<file path="config.mk">
export PLATFORM = asap7
export DESIGN_NAME = decode_ctrl_pipe
export DESIGN_NICKNAME = d
export VERILOG_FILES = /design/src/rtl/decode_ctrl_pipe.sv
export SDC_FILE = /design/constraint.sdc
export NUM_CORES = 1
export LEC_CHECK = 0
export BUFFER_PORTS_ARGS = -buffer_cell BUFx2_ASAP7_75t_R
export CAP_MARGIN = 20
export CORE_MARGIN = 1
export CORE_UTILIZATION = 48
export CORNER = BC
export CTS_CLUSTER_DIAMETER = 10
export CTS_CLUSTER_SIZE = 24
export DETAILED_ROUTE_END_ITERATION = 16
export PLACE_DENSITY = 0.87
export SKIP_LAST_GASP = 1
export SLEW_MARGIN = 0
export SYNTH_ARGS = -nofsm -noshare
export SYNTH_HDL_FRONTEND = slang
export SYNTH_SLANG_ARGS = --single-unit
</file>
<file path="constraint.sdc">
# times in ps, capacitances in fF
create_clock -name Clk -period 390 [get_ports Clk]
set_input_delay 39 -clock Clk [delete_from_list [all_inputs] [get_ports Clk]]
set_output_delay 39 -clock Clk [all_outputs]
set_load 2 [all_outputs]
</file>
<file path="src/rtl/decode_ctrl_pipe.sv">
// -----------------------------------------------------------------------------
// decode_ctrl_pipe
//
// Registered, handshaked instruction decoder placed between IF/ID and ID/EX.
// Decodes the opcode/funct of the presented instruction into the ID/EX control
// bundle. Every control output comes from a flop.
//
// On top of decoding, the stage provides:
//   * downstream stall (hold everything) and flush (squash to a bubble),
//   * load-use hazard detection against the instruction now in ID/EX, which
//     inserts a bubble and leaves the instruction un-consumed,
//   * multi-cycle sequencing of SAD (opcode 101000), which occupies the stage
//     for SAD_CYCLES cycles,
//   * optional trapping of illegal opcodes.
//
// Parameters:
//   SAD_CYCLES  cycles a SAD occupies the stage (1..255)
//   CNT_W       SAD counter width, 2**CNT_W > SAD_CYCLES
//
// Configuration macro:
//   ILLEGAL_TRAP_EN  defined   : an accepted illegal opcode becomes a bubble
//                                and sets the sticky IllegalOp flag (cleared
//                                only by Rst).
//                    undefined : an illegal opcode passes as a NOP carrying its
//                                opcode on AluOp; IllegalOp is tied 0.
//
// Ports:
//   Clk, Rst            clock (rising edge), asynchronous active-high reset
//   Instr, InstrValid   instruction from IF/ID and its valid
//   InstrReady          combinational; accept happens on Valid && Ready edge
//   Stall               freeze all registered state and outputs
//   Flush               squash the stage, abort any SAD in progress
//   ExMemRead, ExRt     MemR field and rt of the instruction in ID/EX
//   OutValid            control bundle holds a real instruction
//   AluOp .. SADSignal  registered ID/EX control bundle
//   HazardStall         a load-use bubble was inserted this cycle
//   SadBusy             a SAD is in progress
//   IllegalOp           sticky illegal-opcode flag (trap build only)
// -----------------------------------------------------------------------------
module decode_ctrl_pipe #(
   parameter int unsigned SAD_CYCLES = 4,
   parameter int unsigned CNT_W      = 8
) (
   input  logic        Clk,
   input  logic        Rst,
   input  logic [31:0] Instr,
   input  logic        InstrValid,
   output logic        InstrReady,
   input  logic        Stall,
   input  logic        Flush,
   input  logic [1:0]  ExMemRead,
   input  logic [4:0]  ExRt,
   output logic        OutValid,
   output logic [5:0]  AluOp,
   output logic [1:0]  RegDst,
   output logic [1:0]  MemR,
   output logic [1:0]  MemW,
   output logic [1:0]  MemReg,
   output logic        RegW,
   output logic        Jump,
   output logic        ALUSrc,
   output logic        Branch,
   output logic        Reg1Signal,
   output logic        JALSig,
   output logic        SADMuxSel,
   output logic        SADSignal,
   output logic        HazardStall,
   output logic        SadBusy,
   output logic        IllegalOp
);

   typedef struct packed {
      logic [5:0] alu_op;
      logic [1:0] reg_dst;
      logic [1:0] mem_r;
      logic [1:0] mem_w;
      logic [1:0] mem_reg;
      logic       reg_w;
      logic       jump;
      logic       alu_src;
      logic       branch;
      logic       reg1_signal;
      logic       jal_sig;
      logic       sad_mux_sel;
      logic       sad_signal;
   } ctrl_t;

   typedef enum logic {
      S_IDLE     = 1'b0,
      S_SAD_BUSY = 1'b1
   } state_t;

   localparam logic [5:0]       OP_SAD   = 6'b101000;
   localparam logic [CNT_W-1:0] CNT_LOAD = CNT_W'(SAD_CYCLES - 1);
   localparam logic [CNT_W-1:0] CNT_ONE  = CNT_W'(1);
   localparam bit               SAD_MULTI = (SAD_CYCLES > 1);

   // Registered state
   state_t           r_state;
   logic [CNT_W-1:0] r_cnt;
   ctrl_t            r_ctrl;
   logic             r_valid;
   logic             r_haz;
   logic             r_busy;

   // Next-state values
   state_t           w_nxt_state;
   logic [CNT_W-1:0] w_nxt_cnt;
   ctrl_t            w_nxt_ctrl;
   logic             w_nxt_valid;
   logic             w_nxt_haz;
   logic             w_nxt_busy;

   // Decode / handshake
   logic [5:0]       w_opcode;
   logic [5:0]       w_funct;
   ctrl_t            w_dec;
   logic             w_legal;
   logic             w_haz;
   logic             w_accept;

   assign w_opcode = Instr[31:26];
   assign w_funct  = Instr[5:0];

   // -------------------------------------------------------------------------
   // Opcode decode table
   // -------------------------------------------------------------------------
   // NOTE: every variable assigned in an always_comb gets a default first, so
   // no path leaves it unassigned and no latch is inferred.
   always_comb begin
      w_dec        = '0;
      w_dec.alu_op = w_opcode;
      w_legal      = 1'b1;
      case (w_opcode)
         6'b000000: begin
            w_dec.reg_w   = 1'b1;
            w_dec.mem_reg = 2'd1;
            if (w_funct == 6'b000000 || w_funct == 6'b000010) begin
               w_dec.alu_src     = 1'b1;
               w_dec.reg1_signal = 1'b1;
            end else if (w_funct == 6'b001000) begin
               // JR: no write-back, resolved through the branch path
               w_dec.reg_w   = 1'b0;
               w_dec.mem_reg = 2'd0;
               w_dec.reg_dst = 2'd2;
               w_dec.branch  = 1'b1;
               w_dec.jal_sig = 1'b1;
            end
         end
         6'b000001, 6'b000100, 6'b000101, 6'b000110, 6'b000111: begin
            w_dec.branch = 1'b1;
         end
         6'b000010: begin
            w_dec.jump = 1'b1;
         end
         6'b000011: begin
            w_dec.reg_w   = 1'b1;
            w_dec.jump    = 1'b1;
            w_dec.reg_dst = 2'd2;
            w_dec.mem_reg = 2'd2;
         end
         6'b001000, 6'b001010, 6'b001100, 6'b001101, 6'b001110: begin
            w_dec.reg_w   = 1'b1;
            w_dec.reg_dst = 2'd1;
            w_dec.alu_src = 1'b1;
            w_dec.mem_reg = 2'd1;
         end
         6'b101011: begin
            w_dec.alu_src = 1'b1;
            w_dec.mem_w   = 2'd1;
         end
         6'b101001: begin
            w_dec.alu_src = 1'b1;
            w_dec.mem_w   = 2'd2;
         end
         6'b100011, 6'b100001, 6'b100000: begin
            w_dec.reg_w   = 1'b1;
            w_dec.reg_dst = 2'd1;
            w_dec.alu_src = 1'b1;
            case (w_opcode)
               6'b100011: w_dec.mem_r = 2'd1;
               6'b100001: w_dec.mem_r = 2'd2;
               default: begin
                  w_dec.mem_r      = 2'd3;
                  w_dec.sad_signal = 1'b1;
               end
            endcase
         end
         6'b101000: begin
            w_dec.mem_w       = 2'd3;
            w_dec.sad_mux_sel = 1'b1;
         end
         6'b011100: begin
            w_dec.reg_w   = 1'b1;
            w_dec.mem_reg = 2'd1;
         end
         default: begin
            w_legal = 1'b0;
         end
      endcase
   end

   // -------------------------------------------------------------------------
   // Load-use hazard and handshake
   // -------------------------------------------------------------------------
   assign w_haz = InstrValid && (ExMemRead != 2'd0) && (ExRt != 5'd0) &&
                  ((ExRt == Instr[25:21]) || (ExRt == Instr[20:16]));

   assign InstrReady = !Rst && !Stall && !Flush && !w_haz && (r_state == S_IDLE);
   assign w_accept   = InstrValid && InstrReady;

`ifdef ILLEGAL_TRAP_EN
   logic r_illegal;
   logic w_nxt_illegal;
   logic w_unused;
   assign w_unused = ^Instr[15:6];
`else
   logic w_unused;
   assign w_unused = ^{Instr[15:6], w_legal};
`endif

   // -------------------------------------------------------------------------
   // Next-state / next-output logic (priority: Flush, Stall, SAD, hazard,
   // accept, idle bubble)
   // -------------------------------------------------------------------------
   always_comb begin
      w_nxt_state = r_state;
      w_nxt_cnt   = r_cnt;
      w_nxt_ctrl  = '0;
      w_nxt_valid = 1'b0;
      w_nxt_haz   = 1'b0;
      w_nxt_busy  = 1'b0;
`ifdef ILLEGAL_TRAP_EN
      w_nxt_illegal = r_illegal;
`endif

      if (Flush) begin
         // Squash overrides Stall and aborts a SAD in flight
         w_nxt_state = S_IDLE;
         w_nxt_cnt   = '0;
      end else if (Stall) begin
         w_nxt_ctrl  = r_ctrl;
         w_nxt_valid = r_valid;
         w_nxt_haz   = r_haz;
         w_nxt_busy  = r_busy;
      end else if (r_state == S_SAD_BUSY) begin
         // r_cnt holds the busy cycles still to come after the current one;
         // the stage leaves on the edge that finds it exhausted, so the SAD
         // occupies SAD_CYCLES cycles counting its accept output cycle.
         if (r_cnt == '0) begin
            w_nxt_state = S_IDLE;
         end else begin
            w_nxt_cnt              = r_cnt - CNT_ONE;
            w_nxt_busy             = 1'b1;
            w_nxt_ctrl.alu_op      = OP_SAD;
            w_nxt_ctrl.sad_mux_sel = 1'b1;
         end
      end else if (w_haz) begin
         // Bubble; the instruction stays in IF/ID and is retried
         w_nxt_haz = 1'b1;
      end else if (w_accept) begin
`ifdef ILLEGAL_TRAP_EN
         if (!w_legal) begin
            w_nxt_illegal = 1'b1;
         end else begin
`else
         begin
`endif
            w_nxt_ctrl  = w_dec;
            w_nxt_valid = 1'b1;
            if (w_opcode == OP_SAD && SAD_MULTI) begin
               w_nxt_state = S_SAD_BUSY;
               w_nxt_cnt   = CNT_LOAD;
               w_nxt_busy  = 1'b1;
            end
         end
      end
   end

   // -------------------------------------------------------------------------
   // State and output registers
   // -------------------------------------------------------------------------
   // NOTE: sequential state is written only with non-blocking assignments so
   // every flop samples the pre-edge values of the others.
   always_ff @(posedge Clk or posedge Rst) begin
      if (Rst) begin
         r_state <= S_IDLE;
         r_cnt   <= '0;
         r_ctrl  <= '0;
         r_valid <= 1'b0;
         r_haz   <= 1'b0;
         r_busy  <= 1'b0;
      end else begin
         r_state <= w_nxt_state;
         r_cnt   <= w_nxt_cnt;
         r_ctrl  <= w_nxt_ctrl;
         r_valid <= w_nxt_valid;
         r_haz   <= w_nxt_haz;
         r_busy  <= w_nxt_busy;
      end
   end

`ifdef ILLEGAL_TRAP_EN
   // Sticky: only Rst clears it, Flush leaves it set
   always_ff @(posedge Clk or posedge Rst) begin
      if (Rst) begin
         r_illegal <= 1'b0;
      end else begin
         r_illegal <= w_nxt_illegal;
      end
   end
   assign IllegalOp = r_illegal;
`else
   assign IllegalOp = 1'b0;
`endif

   // -------------------------------------------------------------------------
   // Output mapping
   // -------------------------------------------------------------------------
   assign OutValid    = r_valid;
   assign AluOp       = r_ctrl.alu_op;
   assign RegDst      = r_ctrl.reg_dst;
   assign MemR        = r_ctrl.mem_r;
   assign MemW        = r_ctrl.mem_w;
   assign MemReg      = r_ctrl.mem_reg;
   assign RegW        = r_ctrl.reg_w;
   assign Jump        = r_ctrl.jump;
   assign ALUSrc      = r_ctrl.alu_src;
   assign Branch      = r_ctrl.branch;
   assign Reg1Signal  = r_ctrl.reg1_signal;
   assign JALSig      = r_ctrl.jal_sig;
   assign SADMuxSel   = r_ctrl.sad_mux_sel;
   assign SADSignal   = r_ctrl.sad_signal;
   assign HazardStall = r_haz;
   assign SadBusy     = r_busy;

endmodule

</file>
**Word level (Yosys, flattened, before mapping)**

Cells that the tools add are included.

- Logic and storage cells: 126
- Bits in registers: 33
- Input bits: 44
- Output and inout port bits: 27

- Reduce and logical (&&, ||, !) cells: 30
- Add/subtract/negate cells: 1
- Multiplexer cells: 51
- Bitwise logic cells: 1
- Equality and inequality tests: 26

Operators by type and width:

| kind | number |
|---|---|
| 22-bit 2-to-1 mux | 4 |
| 8-bit 2-to-1 mux | 7 |
| 6-bit by 4-bit == test with 1-bit output, second input constant | 6 |
| 6-bit == test, second input constant | 6 |
| 6-bit by 3-bit == test with 1-bit output, second input constant | 4 |
| 1-bit 2-to-1 mux | 24 |
| 10-bit OR reduction | 2 |
| 6-bit by 2-bit == test with 1-bit output, second input constant | 3 |
| 2-bit case mux with 3 select lines | 3 |
| 14-bit 2-to-1 mux | 1 |
| 6-bit logical NOT | 2 |
| 2-bit 2-to-1 mux | 6 |
| 6-bit 2-to-1 mux | 2 |
| 5-bit == test | 2 |
| 1-bit logical AND | 8 |
| 8-bit logical NOT | 1 |
| 8-bit OR reduction | 1 |
| 8-bit by 1-bit subtractor with 8-bit output, second input constant | 1 |
| 6-bit by 1-bit == test with 1-bit output, second input constant | 1 |
| 6-bit by 5-bit == test with 1-bit output, second input constant | 1 |
| 3-bit != test, second input constant | 2 |
| 1-bit case mux with 2 select lines | 3 |
| 3-bit nonzero test | 2 |
| 6-bit OR reduction | 1 |
| other kinds (11) | 16 |

**Longest topological paths before layout**

Gate-level depths: netlist (run 1).

- Word-level depth: 13
- Mapped depth: 7
- Depth with buffers taken out: 6

**Least setup slack after synthesis (run 1)**

Ideal clock, no wire load.

- Kind: reg-to-reg
- Start: register r_cnt[0]
- End: register r_cnt[1]
- Slack: 189.2 ps
- Library setup time: 15.6 ps
- Arrival time: 185.1 ps
- Required time: 374.4 ps
- Stages on the path, launching flop included: 6
- Buffers on the path: 0
- Period minus slack after synthesis: 200.8 ps
- Cell sequence: DFFASRHQNx1 -> AND5x1 -> AND3x1 -> AOI21x1 -> OA211x2 -> OAI22x1

- Word-level cells in the longest chain between the ends: 5
- Elaborated cells between the ends (all ways): 8
- Those cells by class: add/sub: 1; eq/ne: 1; mux: 4; reduce/logical: 2

RTL lines:

| element | line | text |
|---|---|---|
| start: declaration | 100 | `logic [CNT_W-1:0] r_cnt;` |
| start signal: assignment | 295 | `r_cnt <= w_nxt_cnt;` |
| 8-bit by 1-bit subtractor with 8-bit output | 253 | `w_nxt_cnt = r_cnt - CNT_ONE;` |
| 8-bit 2-to-1 mux | 250 | `if (r_cnt == '0) begin` |
| 8-bit 2-to-1 mux | 246 | `end else if (r_state == S_SAD_BUSY) begin` |
| 8-bit 2-to-1 mux | 241 | `end else if (Stall) begin` |
| 8-bit 2-to-1 mux | 237 | `if (Flush) begin` |

Parallel ways exist; a longest one is shown, timed or not. The select of a mux whose other input is x is not followed.
A chain may end at the register's enable or synchronous reset.

**Worst setup path in the final report (run 1)**

Same ends and word-level chain as after synthesis.

==> impl_metrics.json, run 1 <==
{
  "io_buffers": 59,
  "ff2ff_path_depth": 5,
  "critPathCapture": "r_cnt[1]",
  "worst_pin_slew_ps": 196,
  "critPathKind": "flop to flop",
  "clk_pin_slew_ps": 24,
  "mappedNetlistArea_um2": 27.1,
  "tns_ps": 0,
  "startpoint_type": "flop",
  "drt-pass1-iter-count": 4,
  "synth.distinct_cells": 30,
  "antennaDiodeCount": 0,
  "drive_gt1_frac": 0.370,
  "cts_resized": 0,
  "finalClockSkew_ps": 2.81,
  "worstSetupEndpointType": "flop",
  "internal-power_mw": 0.135,
  "hold_path_class": "input port to flop",
  "ios": 71,
  "cts.htree.levels": 2,
  "syn2layout_area_growth_pct": 26.3,
  "path_buf_inv": 0,
  "slew_violations": 0,
  "tritoncts": "done",
  "crit_slowest_cell": "DFFASRHQNx1",
  "die_x_um": 9.51,
  "cts.sinks": 32,
  "r2r_start": "r_cnt[0]",
  "viasPerCell": 6.43,
  "fmax_mhz": 4650,
  "post-cts-setup-buffer-count": 0,
  "whs_ps": 15.0,
  "p_comb_frac": 0.247,
  "core_area_um2": 54.3,
  "maxSlewHeadroom": 0.387,
  "status": "finished clean",
  "placed_cells": 330,
  "design_area_um2": 34.2,
  "hold_violations": 0,
  "worstPathCellList": "AND5x1, AND3x1, AOI21x1, OA211x2, OAI22x1",
  "maxCapViolCount": 0,
  "reg2reg_to": "r_cnt[1]",
  "fp.dieH_um": 9.51,
  "max_stage_delay_ps": 56,
  "vias": 2174,
  "async_flop_share": 1.00,
  "crit_family": "simple AND/OR/NAND/NOR gates",
  "p_clk_frac": 0.394,
  "synth_warnings": 1,
  "synthCells": 197,
  "row_count": 27,
  "dieArea_um2": 90.4,
  "clock_path_buffers": 2,
  "final_antenna_net_count": 0,
  "drtIter0Drc": 46,
  "ys_seq_elements": 32,
  "cts_hold_buffers": 0,
  "peakVddDrop_v": 0.00147,
  "grt_setup_unrepaired": "no",
  "clk_latency_ps": 37,
  "cp_num_cells": 5,
  "totalWireLength_um": 553,
  "drc": 0,
  "synthFlopType": "DFFASRHQNx1",
  "gr-total-overflow": 0,
  "cp-startpoint": "r_cnt[0]",
  "required_ps": 416,
  "p_seq_frac": 0.359,
  "p_leak_nw": 16.8,
  "wl_per_cell_um": 1.64,
  "p_sw_mw": 0.0765,
  "avgSynthCellArea_um2": 0.137,
  "worstPathArrival_ps": 241,
  "path_max_fanout": 8,
  "grt_pass1_vias": 2132,
  "numCtsBuffers": 5,
  "timing.final.crit_share": 0.551,
  "finalNonFillerCells": 338,
  "nets": 327,
  "gp_congestion": 0.524,
  "postPlaceCellArea_um2": 33.4,
  "layout_min_cycle_time_ps": 215,
  "seq_area_frac_synth": 0.448,
  "cts-root-buf": "BUFx2",
  "grt_max_degree": 33,
  "setup_viol": 0,
  "grt.total_usage": 0.0787,
  "swShare": 0.363,
  "grt_pass1_wl_um": 917,
  "floorplan.initialDensity": 0.498,
  "powerDensity_nw_per_um2": 6170,
  "dp_hpwl_um": 439,
  "regToRegSetupSlack_ps": 175
}
## layer usage
metal | vias up | global-route usage | wire length, um
M2 | 1155 | 0.162 | 182
M5 | 0 | 0.0302 | 30
M4 | 31 | 0.0459 | 85
M3 | 169 | 0.150 | 255
M6 | 0 | 0 | 0
M7 | - | 0 | 0
M1 | 819 | - | -
## metrics by stage
| step | power [mW] | setup WS (ps) | utilization |
|---|---|---|---|
| global placement | 0.130 | 152 | 0.615 |
| detailed placement | 0.130 | 151 | 0.615 |
| floorplan | 0.117 | 189 | - |
| CTS | 0.211 | 177 | 0.629 |
| global route | 0.217 | 171 | 0.629 |
| finish | 0.211 | 175 | 0.629 |
## placed cells by master, fill, tap and decap left out, types with 4 or more instances in the layout
cell type / count
AND3x1: 7
AND2x2: 9
TIEHIx1: 32
AOI21x1: 8
AO32x2: 4
AO21x1: 14
AO221x1: 4
NAND2x1: 4
AO32x1: 11
XNOR2x2: 11
INVx1: 41
DFFASRHQNx1: 32
BUFx2: 64
AND4x1: 5
OA21x2: 8
OR4x1: 4
NOR2x1: 5
## cell usage after synthesis, types with 2 or more instances
library cell	count	share of area
OA211x2	2	0.0086
AND5x1	3	0.013
OAI21x1	3	0.013
AO221x1	4	0.022
AND2x2	9	0.029
INVx1	41	0.066
XNOR2x2	11	0.065
AO32x1	11	0.047
AOI21x1	8	0.034
NOR2x1	5	0.016
BUFx3	2	0.0065
OR3x1	2	0.0065
OA21x2	8	0.030
DFFASRHQNx1	32	0.45
BUFx2	8	0.022
OR5x1	2	0.0086
AO21x1	14	0.045
AND4x1	5	0.019
NAND2x1	4	0.013
OR4x1	4	0.015
AO32x2	4	0.019
AND3x1	7	0.023
## power by group through the flow
| stage | registers [mW] | clock network [mW] | logic (mW) |
|---|---|---|---|
| 6_report | 0.0759 | 0.0831 | 0.0522 |
| 5_1_grt | 0.0761 | 0.0868 | 0.0546 |
| 4_1_cts | 0.0758 | 0.0835 | 0.0520 |
| 3_5_place_dp | 0.0782 | 0 | 0.0519 |
| 3_3_place_gp | 0.0782 | 0 | 0.0514 |
| 2_1_floorplan | 0.0779 | 0 | 0.0392 |
## worst min path at each step
stage / start / to / slack, ps / cells past startpoint
after floorplan: HazardStall / HazardStall / 37 / 1
after global routing: Instr[30] / AluOp[4] / 13 / 2
after CTS: Instr[30] / AluOp[4] / 14 / 2
after global placement: HazardStall / HazardStall / 39 / 1
final: Instr[30] / AluOp[4] / 15 / 2
after detailed placement: HazardStall / HazardStall / 40 / 1
## registers in the layout, summed over array words and instances, names as in the netlist, 2 cells and up
| signal | count |
|---|---|
| r_cnt | 8 |
| AluOp | 6 |
| MemR | 2 |
| MemReg | 2 |
| MemW | 2 |
| RegDst | 2 |
## layout make-up
class / instances / area (um^2)
inverters: 41 / 1.79
repair buffers: 59 / 4.30
multi-input cells: 111 / 12.2
clock inverters: 2 / 0.160
well taps: 54 / 1.57
clock buffers: 6 / 0.598
tie cells: 33 / 1.44
flip-flops and latches: 32 / 12.1
fillers: 296 / 20.1
## kinds of logic after synthesis
logic type             after synthesis  synth area share
AO/OA/AOI/OAI                       57             0.235
AND/OR/NAND/NOR                     43             0.150
buffers and inverters               52            0.0985
flip-flops                          32             0.448
other                                2           0.00323
XOR/XNOR                            11            0.0652
(Power assumes the default switching activity.)
==> run 2, diff against run 1 <==
CORE_UTILIZATION = 47   (was 48)
PLACE_DENSITY = 0.88   (was 0.87)
clock period = 180 ps   (was 390 ps; I/O delays follow)
==> run 2 against run 1 <==
Compared with the run above:
- the flow now finishes with violations (negative setup slack)
- final area increased by 7.8%
- core utilization increased by 3.9 points
- register-to-register slack got worse by 180 ps
- wire length increased by 7.1%
- via count increased by 5.2%
- worst setup slack got worse by 180 ps
- first-iteration DRC count decreased by 4.3%
- non-clock buffer count increased by 26
- critical path depth unchanged
- clock power increased by 120%
- worst hold slack got worse by 10 ps
- fmax increased by 18%
- highest routed layer unchanged
==> impl_metrics.json, run 2 (synthesized netlist as in run 1, its figures left out) <==
{
  "violations": "negative setup slack",
  "wl_per_cell_um": 1.63,
  "grt_pass1_vias": 2150,
  "dieArea_um2": 91.9,
  "final_common_cell": "BUFx2",
  "largest-register": "r_cnt",
  "final_cell_mix": "BUFx2, INVx1, DFFASRHQNx1, TIEHIx1, BUFx3",
  "crit_slowest_cell": "DFFASRHQNx1",
  "syn2layout_area_growth_pct": 36.1,
  "die_x_um": 9.59,
  "status": "finished with violations",
  "peakVddDrop_v": 0.00335,
  "worstSetupEndpointType": "flop",
  "viasPerCell": 6.28,
  "tritoncts": "done",
  "post-place-ws_ps": -16.7,
  "drc": 0,
  "p_leak_nw": 19.4,
  "layout_min_cycle_time_ps": 182,
  "nets": 353,
  "cts.sinks": 32,
  "critPathKind": "flop to flop",
  "p_sw_mw": 0.164,
  "swShare": 0.340,
  "worst_pin_slew_ps": 43.5,
  "finalNonFillerCells": 364,
  "hold_violations": 0,
  "drt-pass1-iter-count": 3,
  "slew_violations": 0,
  "io_buffers": 59,
  "p_clk_frac": 0.377,
  "core_area_um2": 55.1,
  "routed-wl-m3_um": 294,
  "p_seq_frac": 0.337,
  "regToRegSetupSlack_ps": -2,
  "placed_cells": 349,
  "numCtsBuffers": 5,
  "dp_hpwl_um": 496,
  "maxCapViolCount": 0,
  "grt_max_degree": 19,
  "antennaDiodeCount": 0,
  "maxSlewHeadroom": 0.864,
  "cts.htree.levels": 2,
  "crit_family": "compound AO/OA/AOI/OAI gates",
  "fmax_mhz": 5480,
  "required_ps": 203,
  "clk_pin_slew_ps": 23,
  "timing.final.crit_share": 1.01,
  "ios": 71,
  "gr-total-overflow": 0,
  "grt_setup_unrepaired": "yes",
  "clock_path_buffers": 2,
  "row_count": 27,
  "clk_latency_ps": 37,
  "drive_gt1_frac": 0.429,
  "setup_ws_ps": -2.32,
  "powerDensity_nw_per_um2": 13100,
  "dr_wl_m4_um": 72,
  "grt_pass1_wl_um": 944,
  "p_comb_frac": 0.287,
  "design_area_um2": 36.9,
  "finalClockSkew_ps": 3.23,
  "worstPathCellList": "AND5x2, AND3x4, AOI21x1, OA211x2, OAI22x1",
  "grt.total_usage": 0.0829,
  "wl_m2_um": 195,
  "path_max_fanout": 8,
  "worstPathArrival_ps": 206,
  "internal-power_mw": 0.319,
  "fp.dieH_um": 9.59,
  "startpoint_type": "flop",
  "path_buf_inv": 0,
  "floorplan.initialDensity": 0.491,
  "cts-root-buf": "BUFx2",
  "largest_register_ffs": 8,
  "gp_congestion": 0.560,
  "hold_path_class": "input port to flop",
  "final_antenna_net_count": 0,
  "totalWireLength_um": 592,
  "max_stage_delay_ps": 48,
  "drtIter0Drc": 44,
  "vias": 2286,
  "setup_viol": 2,
  "postPlaceCellArea_um2": 35.5
}
## run 2: worst paths after layout
check,cells past startpoint,end,startpoint
min in group asynchronous,4,MemReg[0],Rst
max reg2reg,5,r_cnt[1],r_cnt[4]
max in group asynchronous,4,AluOp[3],Rst
min,3,r_cnt[1],Flush
min reg2reg,1,HazardStall,HazardStall
max,5,r_cnt[1],r_cnt[4]
## run 2: layer usage
metal  GRT usage  share of wire
M2         0.165           0.33
M3         0.170           0.50
M4        0.0411           0.12
M5        0.0314          0.049
M6             0              0
M7             0              0
## run 2: power by group through the flow
| stage | sequential (mW) | clock [mW] | combinational, mW |
|---|---|---|---|
| after global placement | 0.168 | 0 | 0.133 |
| final | 0.163 | 0.182 | 0.139 |
| after global routing | 0.163 | 0.193 | 0.144 |
| after floorplan | 0.169 | 0 | 0.0885 |
| after CTS | 0.163 | 0.183 | 0.136 |
| after detailed placement | 0.168 | 0 | 0.134 |
## run 2: metrics by stage
stage	TNS (ps)	hold slack [ps]	total power [mW]	util
2_1_floorplan	-2.15	19.6	0.258	-
3_5_place_dp	-321	37.2	0.302	0.644
6_report	-2.33	4.53	0.483	0.669
4_1_cts	-0.626	0.292	0.482	0.664
5_1_grt	-7.33	2.24	0.500	0.669
3_3_place_gp	-281	36.7	0.301	0.644
## run 2: timing repair
action,4_1_cts,5_1_grt
endpoints found under the setup margin,1,3
setup buffers,0,0
endpoints found under the hold margin,17,3
resized for setup,0,1
gates cloned,0,0
pin swaps,0,0
hold buffers,4,3
## run 2: worst reg2reg max path, stage delays in order (launching register included)
cell and delay, ps:
DFFASRHQNx1 48, AND5x2 33, AND3x4 21, AOI21x1 18
OA211x2 36, OAI22x1 11
## run 2: final cells by class
class	count	area [um^2]
clock buffers	7	0.714
clock inverters	1	0.0729
fillers	295	18.3
inverters	41	1.79
multi-input cells	111	12.5
flip-flops and latches	32	12.1
well taps	54	1.57
tie cells	33	1.44
repair buffers	85	6.59
==> run 3, diff against run 2 <==
--- a/config.mk
+++ b/config.mk
@@ -6,8 +6,9 @@
 export NUM_CORES = 1
 export LEC_CHECK = 0
+export ABC_AREA = 1
 export BUFFER_PORTS_ARGS = -buffer_cell BUFx2_ASAP7_75t_R
 export CAP_MARGIN = 20
 export CORE_MARGIN = 1
-export CORE_UTILIZATION = 47
+export CORE_UTILIZATION = 48
 export CORNER = BC
 export CTS_CLUSTER_DIAMETER = 10
==> constraint.sdc (replaced) <==
# times in ps, capacitances in fF
create_clock -name Clk -period 180 [get_ports Clk]
set_input_delay 18 -clock Clk [delete_from_list [all_inputs] [get_ports Clk]]
set_output_delay 18 -clock Clk [all_outputs]
set_load 1 [all_outputs]
==> run 3 against run 2 <==
Compared with the run above:
- the run still ends with negative setup slack unresolved
- core utilization fell by 0.91 points
- worst setup slack got worse by 7.5 ps
- highest routed layer unchanged
- global-route usage fell by 0.22 points
- critical path depth increased by 5
- first-iteration DRC count increased by 18%
- cell count up 20%
- clock power shrank 4%
- largest power group is now combinational logic
==> impl_metrics.json, run 3 <==
{
  "seq_area_frac_synth": 0.366,
  "placed_cells": 424,
  "critPathKind": "flop to flop",
  "die_x_um": 10.3,
  "worstSetupEndpointType": "flop",
  "maxCapViolCount": 0,
  "synth.distinct_cells": 36,
  "synth.largest_area_cell": "DFFASRHQNx1",
  "yosysMostFrequentCell": "INVx1",
  "fmax_mhz": 5270,
  "total_power_mw": 0.516,
  "grt_max_degree": 33,
  "numCtsBuffers": 5,
  "vias": 2580,
  "worstPathArrival_ps": 213,
  "nFillCells": 333,
  "dp_hpwl_um": 560,
  "grt_setup_unrepaired": "yes",
  "startpoint_type": "flop",
  "floorplan.initialDensity": 0.495,
  "ys_top_cells_by_area": "DFFASRHQNx1, INVx1, NOR2x1, NAND3x1, OAI21x1",
  "cts.htree.levels": 2,
  "path_max_fanout": 7,
  "maxSlewHeadroom": 0.749,
  "clock_path_buffers": 2,
  "nets": 422,
  "largest-register": "r_cnt",
  "netlist_top_cells_count": "INVx1, DFFASRHQNx1, NOR2x1, NAND2x1, OAI21x1",
  "core_area_um2": 66.9,
  "drtIter0Drc": 52,
  "wl_per_cell_um": 1.52,
  "totalWireLength_um": 665,
  "finalClockSkew_ps": 3.10,
  "status": "finished with violations",
  "viasPerCell": 5.89,
  "setup_viol": 8,
  "postPlaceCellArea_um2": 42.7,
  "drt-pass1-iter-count": 4,
  "crit_path_frequent_cell": "NAND2x2",
  "drc": 0,
  "row_count": 30,
  "setup_ws_ps": -9.85,
  "async_flop_share": 1.00,
  "hold_path_class": "input port to flop",
  "ys_seq_elements": 32,
  "tns_ps": -59.9,
  "max_stage_delay_ps": 45,
  "worstPathCellList": "AND4x2, NAND2x2, NOR2x2, NAND2x2, NOR2x1, AO21x2, BUFx6f, INVx6, NAND3x1, NAND2x1",
  "peakVddDrop_v": 0.00341,
  "grt.total_usage": 0.0807,
  "synth_warnings": 1,
  "ios": 71,
  "tritoncts": "done",
  "largest_register_ffs": 8,
  "layout_min_cycle_time_ps": 190,
  "final_antenna_net_count": 0,
  "antennaDiodeCount": 0,
  "syn2layout_area_growth_pct": 33.2,
  "synthCells": 253,
  "violations": "negative setup slack",
  "final_cell_mix": "BUFx2, INVx1, DFFASRHQNx1, TIEHIx1, BUFx3",
  "crit_slowest_cell": "DFFASRHQNx1",
  "finalNonFillerCells": 438,
  "p_leak_nw": 24.4,
  "powerDensity_nw_per_um2": 11700,
  "timing.final.crit_share": 1.05,
  "grt_pass1_wl_mm": 1.14,
  "dieArea_um2": 106,
  "clk_latency_ps": 37,
  "fp.dieH_um": 10.3,
  "io_buffers": 59,
  "grt_pass1_vias": 2607,
  "clk_pin_slew_ps": 21,
  "cts.sinks": 32,
  "hold_violations": 0,
  "design_area_um2": 44.1,
  "drive_gt1_frac": 0.376,
  "avgSynthCellArea_um2": 0.131,
  "slew_violations": 0,
  "required_ps": 203,
  "yosysTopAreaCellShare": 0.366,
  "gr-total-overflow": 0,
  "worst_pin_slew_ps": 80.4,
  "synthFlopType": "DFFASRHQNx1",
  "cts-root-buf": "BUFx2",
  "mappedNetlistArea_um2": 33.2,
  "final_common_cell": "BUFx2",
  "gp_congestion": 0.545
}
run 3: metrics by stage:
stage	util	hold slack, ps	setup WS (ps)
floorplan	-	22.6	-19.8
detailed placement	0.639	37.4	-8.09
global route	0.660	0.329	-15.0
finish	0.660	0.855	-9.85
global placement	0.639	37.1	-4.23
CTS	0.653	0.152	-8.08
run 3: cell families after synthesis:
group | Yosys count | share of synthesized area
and+or+nand+nor | 83 | 0.266
buffers and inverters | 65 | 0.102
AOI/OAI and AO/OA | 55 | 0.186
DFF | 32 | 0.366
xor gates and xnor gates | 16 | 0.0783
other | 2 | 0.00264
run 3: critical path: cells and delay by family, from the launching register on:
family          cells  cell delay [ps]
buf+inv             2               23
flops               1               45
compound gates      1               22
simple gates        7               82
run 3: where the power goes:
| part | switching (mW) | internal [mW] | leakage [nW] |
|---|---|---|---|
| registers | 0.00234 | 0.157 | 3.23 |
| clock network | 0.0864 | 0.0871 | 0.522 |
| logic | 0.0998 | 0.0835 | 20.7 |
run 3: path summary, 6_finish.rpt:
kind / slack, ps / from / cells past startpoint / endpoint
worst max-delay path: -10 / r_cnt[2] / 10 / r_cnt[4]
min in group asynchronous: 3 / Rst / 3 / MemReg[1]
worst min register to register: 37 / r_cnt[7] / 1 / r_cnt[7]
worst max register to register: -10 / r_cnt[2] / 10 / r_cnt[4]
worst min-delay path: 0.9 / Instr[28] / 2 / AluOp[2]
max in group asynchronous: 152 / Rst / 3 / AluOp[1]
run 3: repair_timing:
item,4_1_cts,5_1_grt
hold endpoints to repair,1,2
pin swaps,3,1
setup buffers,1,3
resized for setup,2,3
hold buffers,1,2
setup endpoints to repair,9,11
run 3: per-layer routing:
layer	wire length (um)	track usage
M6	0	0
M2	226	0.174
M7	0	0
M4	75	0.0277
M5	34	0.0315
M3	329	0.161
run 3: final cells by class:
type                    count  area [um^2]  share of cell area
clock buffers               7        0.714              0.0162
inverters                  58         2.73              0.0618
multi-input cells         154         17.8               0.404
flip-flops and latches     32         12.1               0.275
well taps                  60         1.75              0.0396
tie cells                  33         1.44              0.0327
repair buffers             94         7.57               0.171
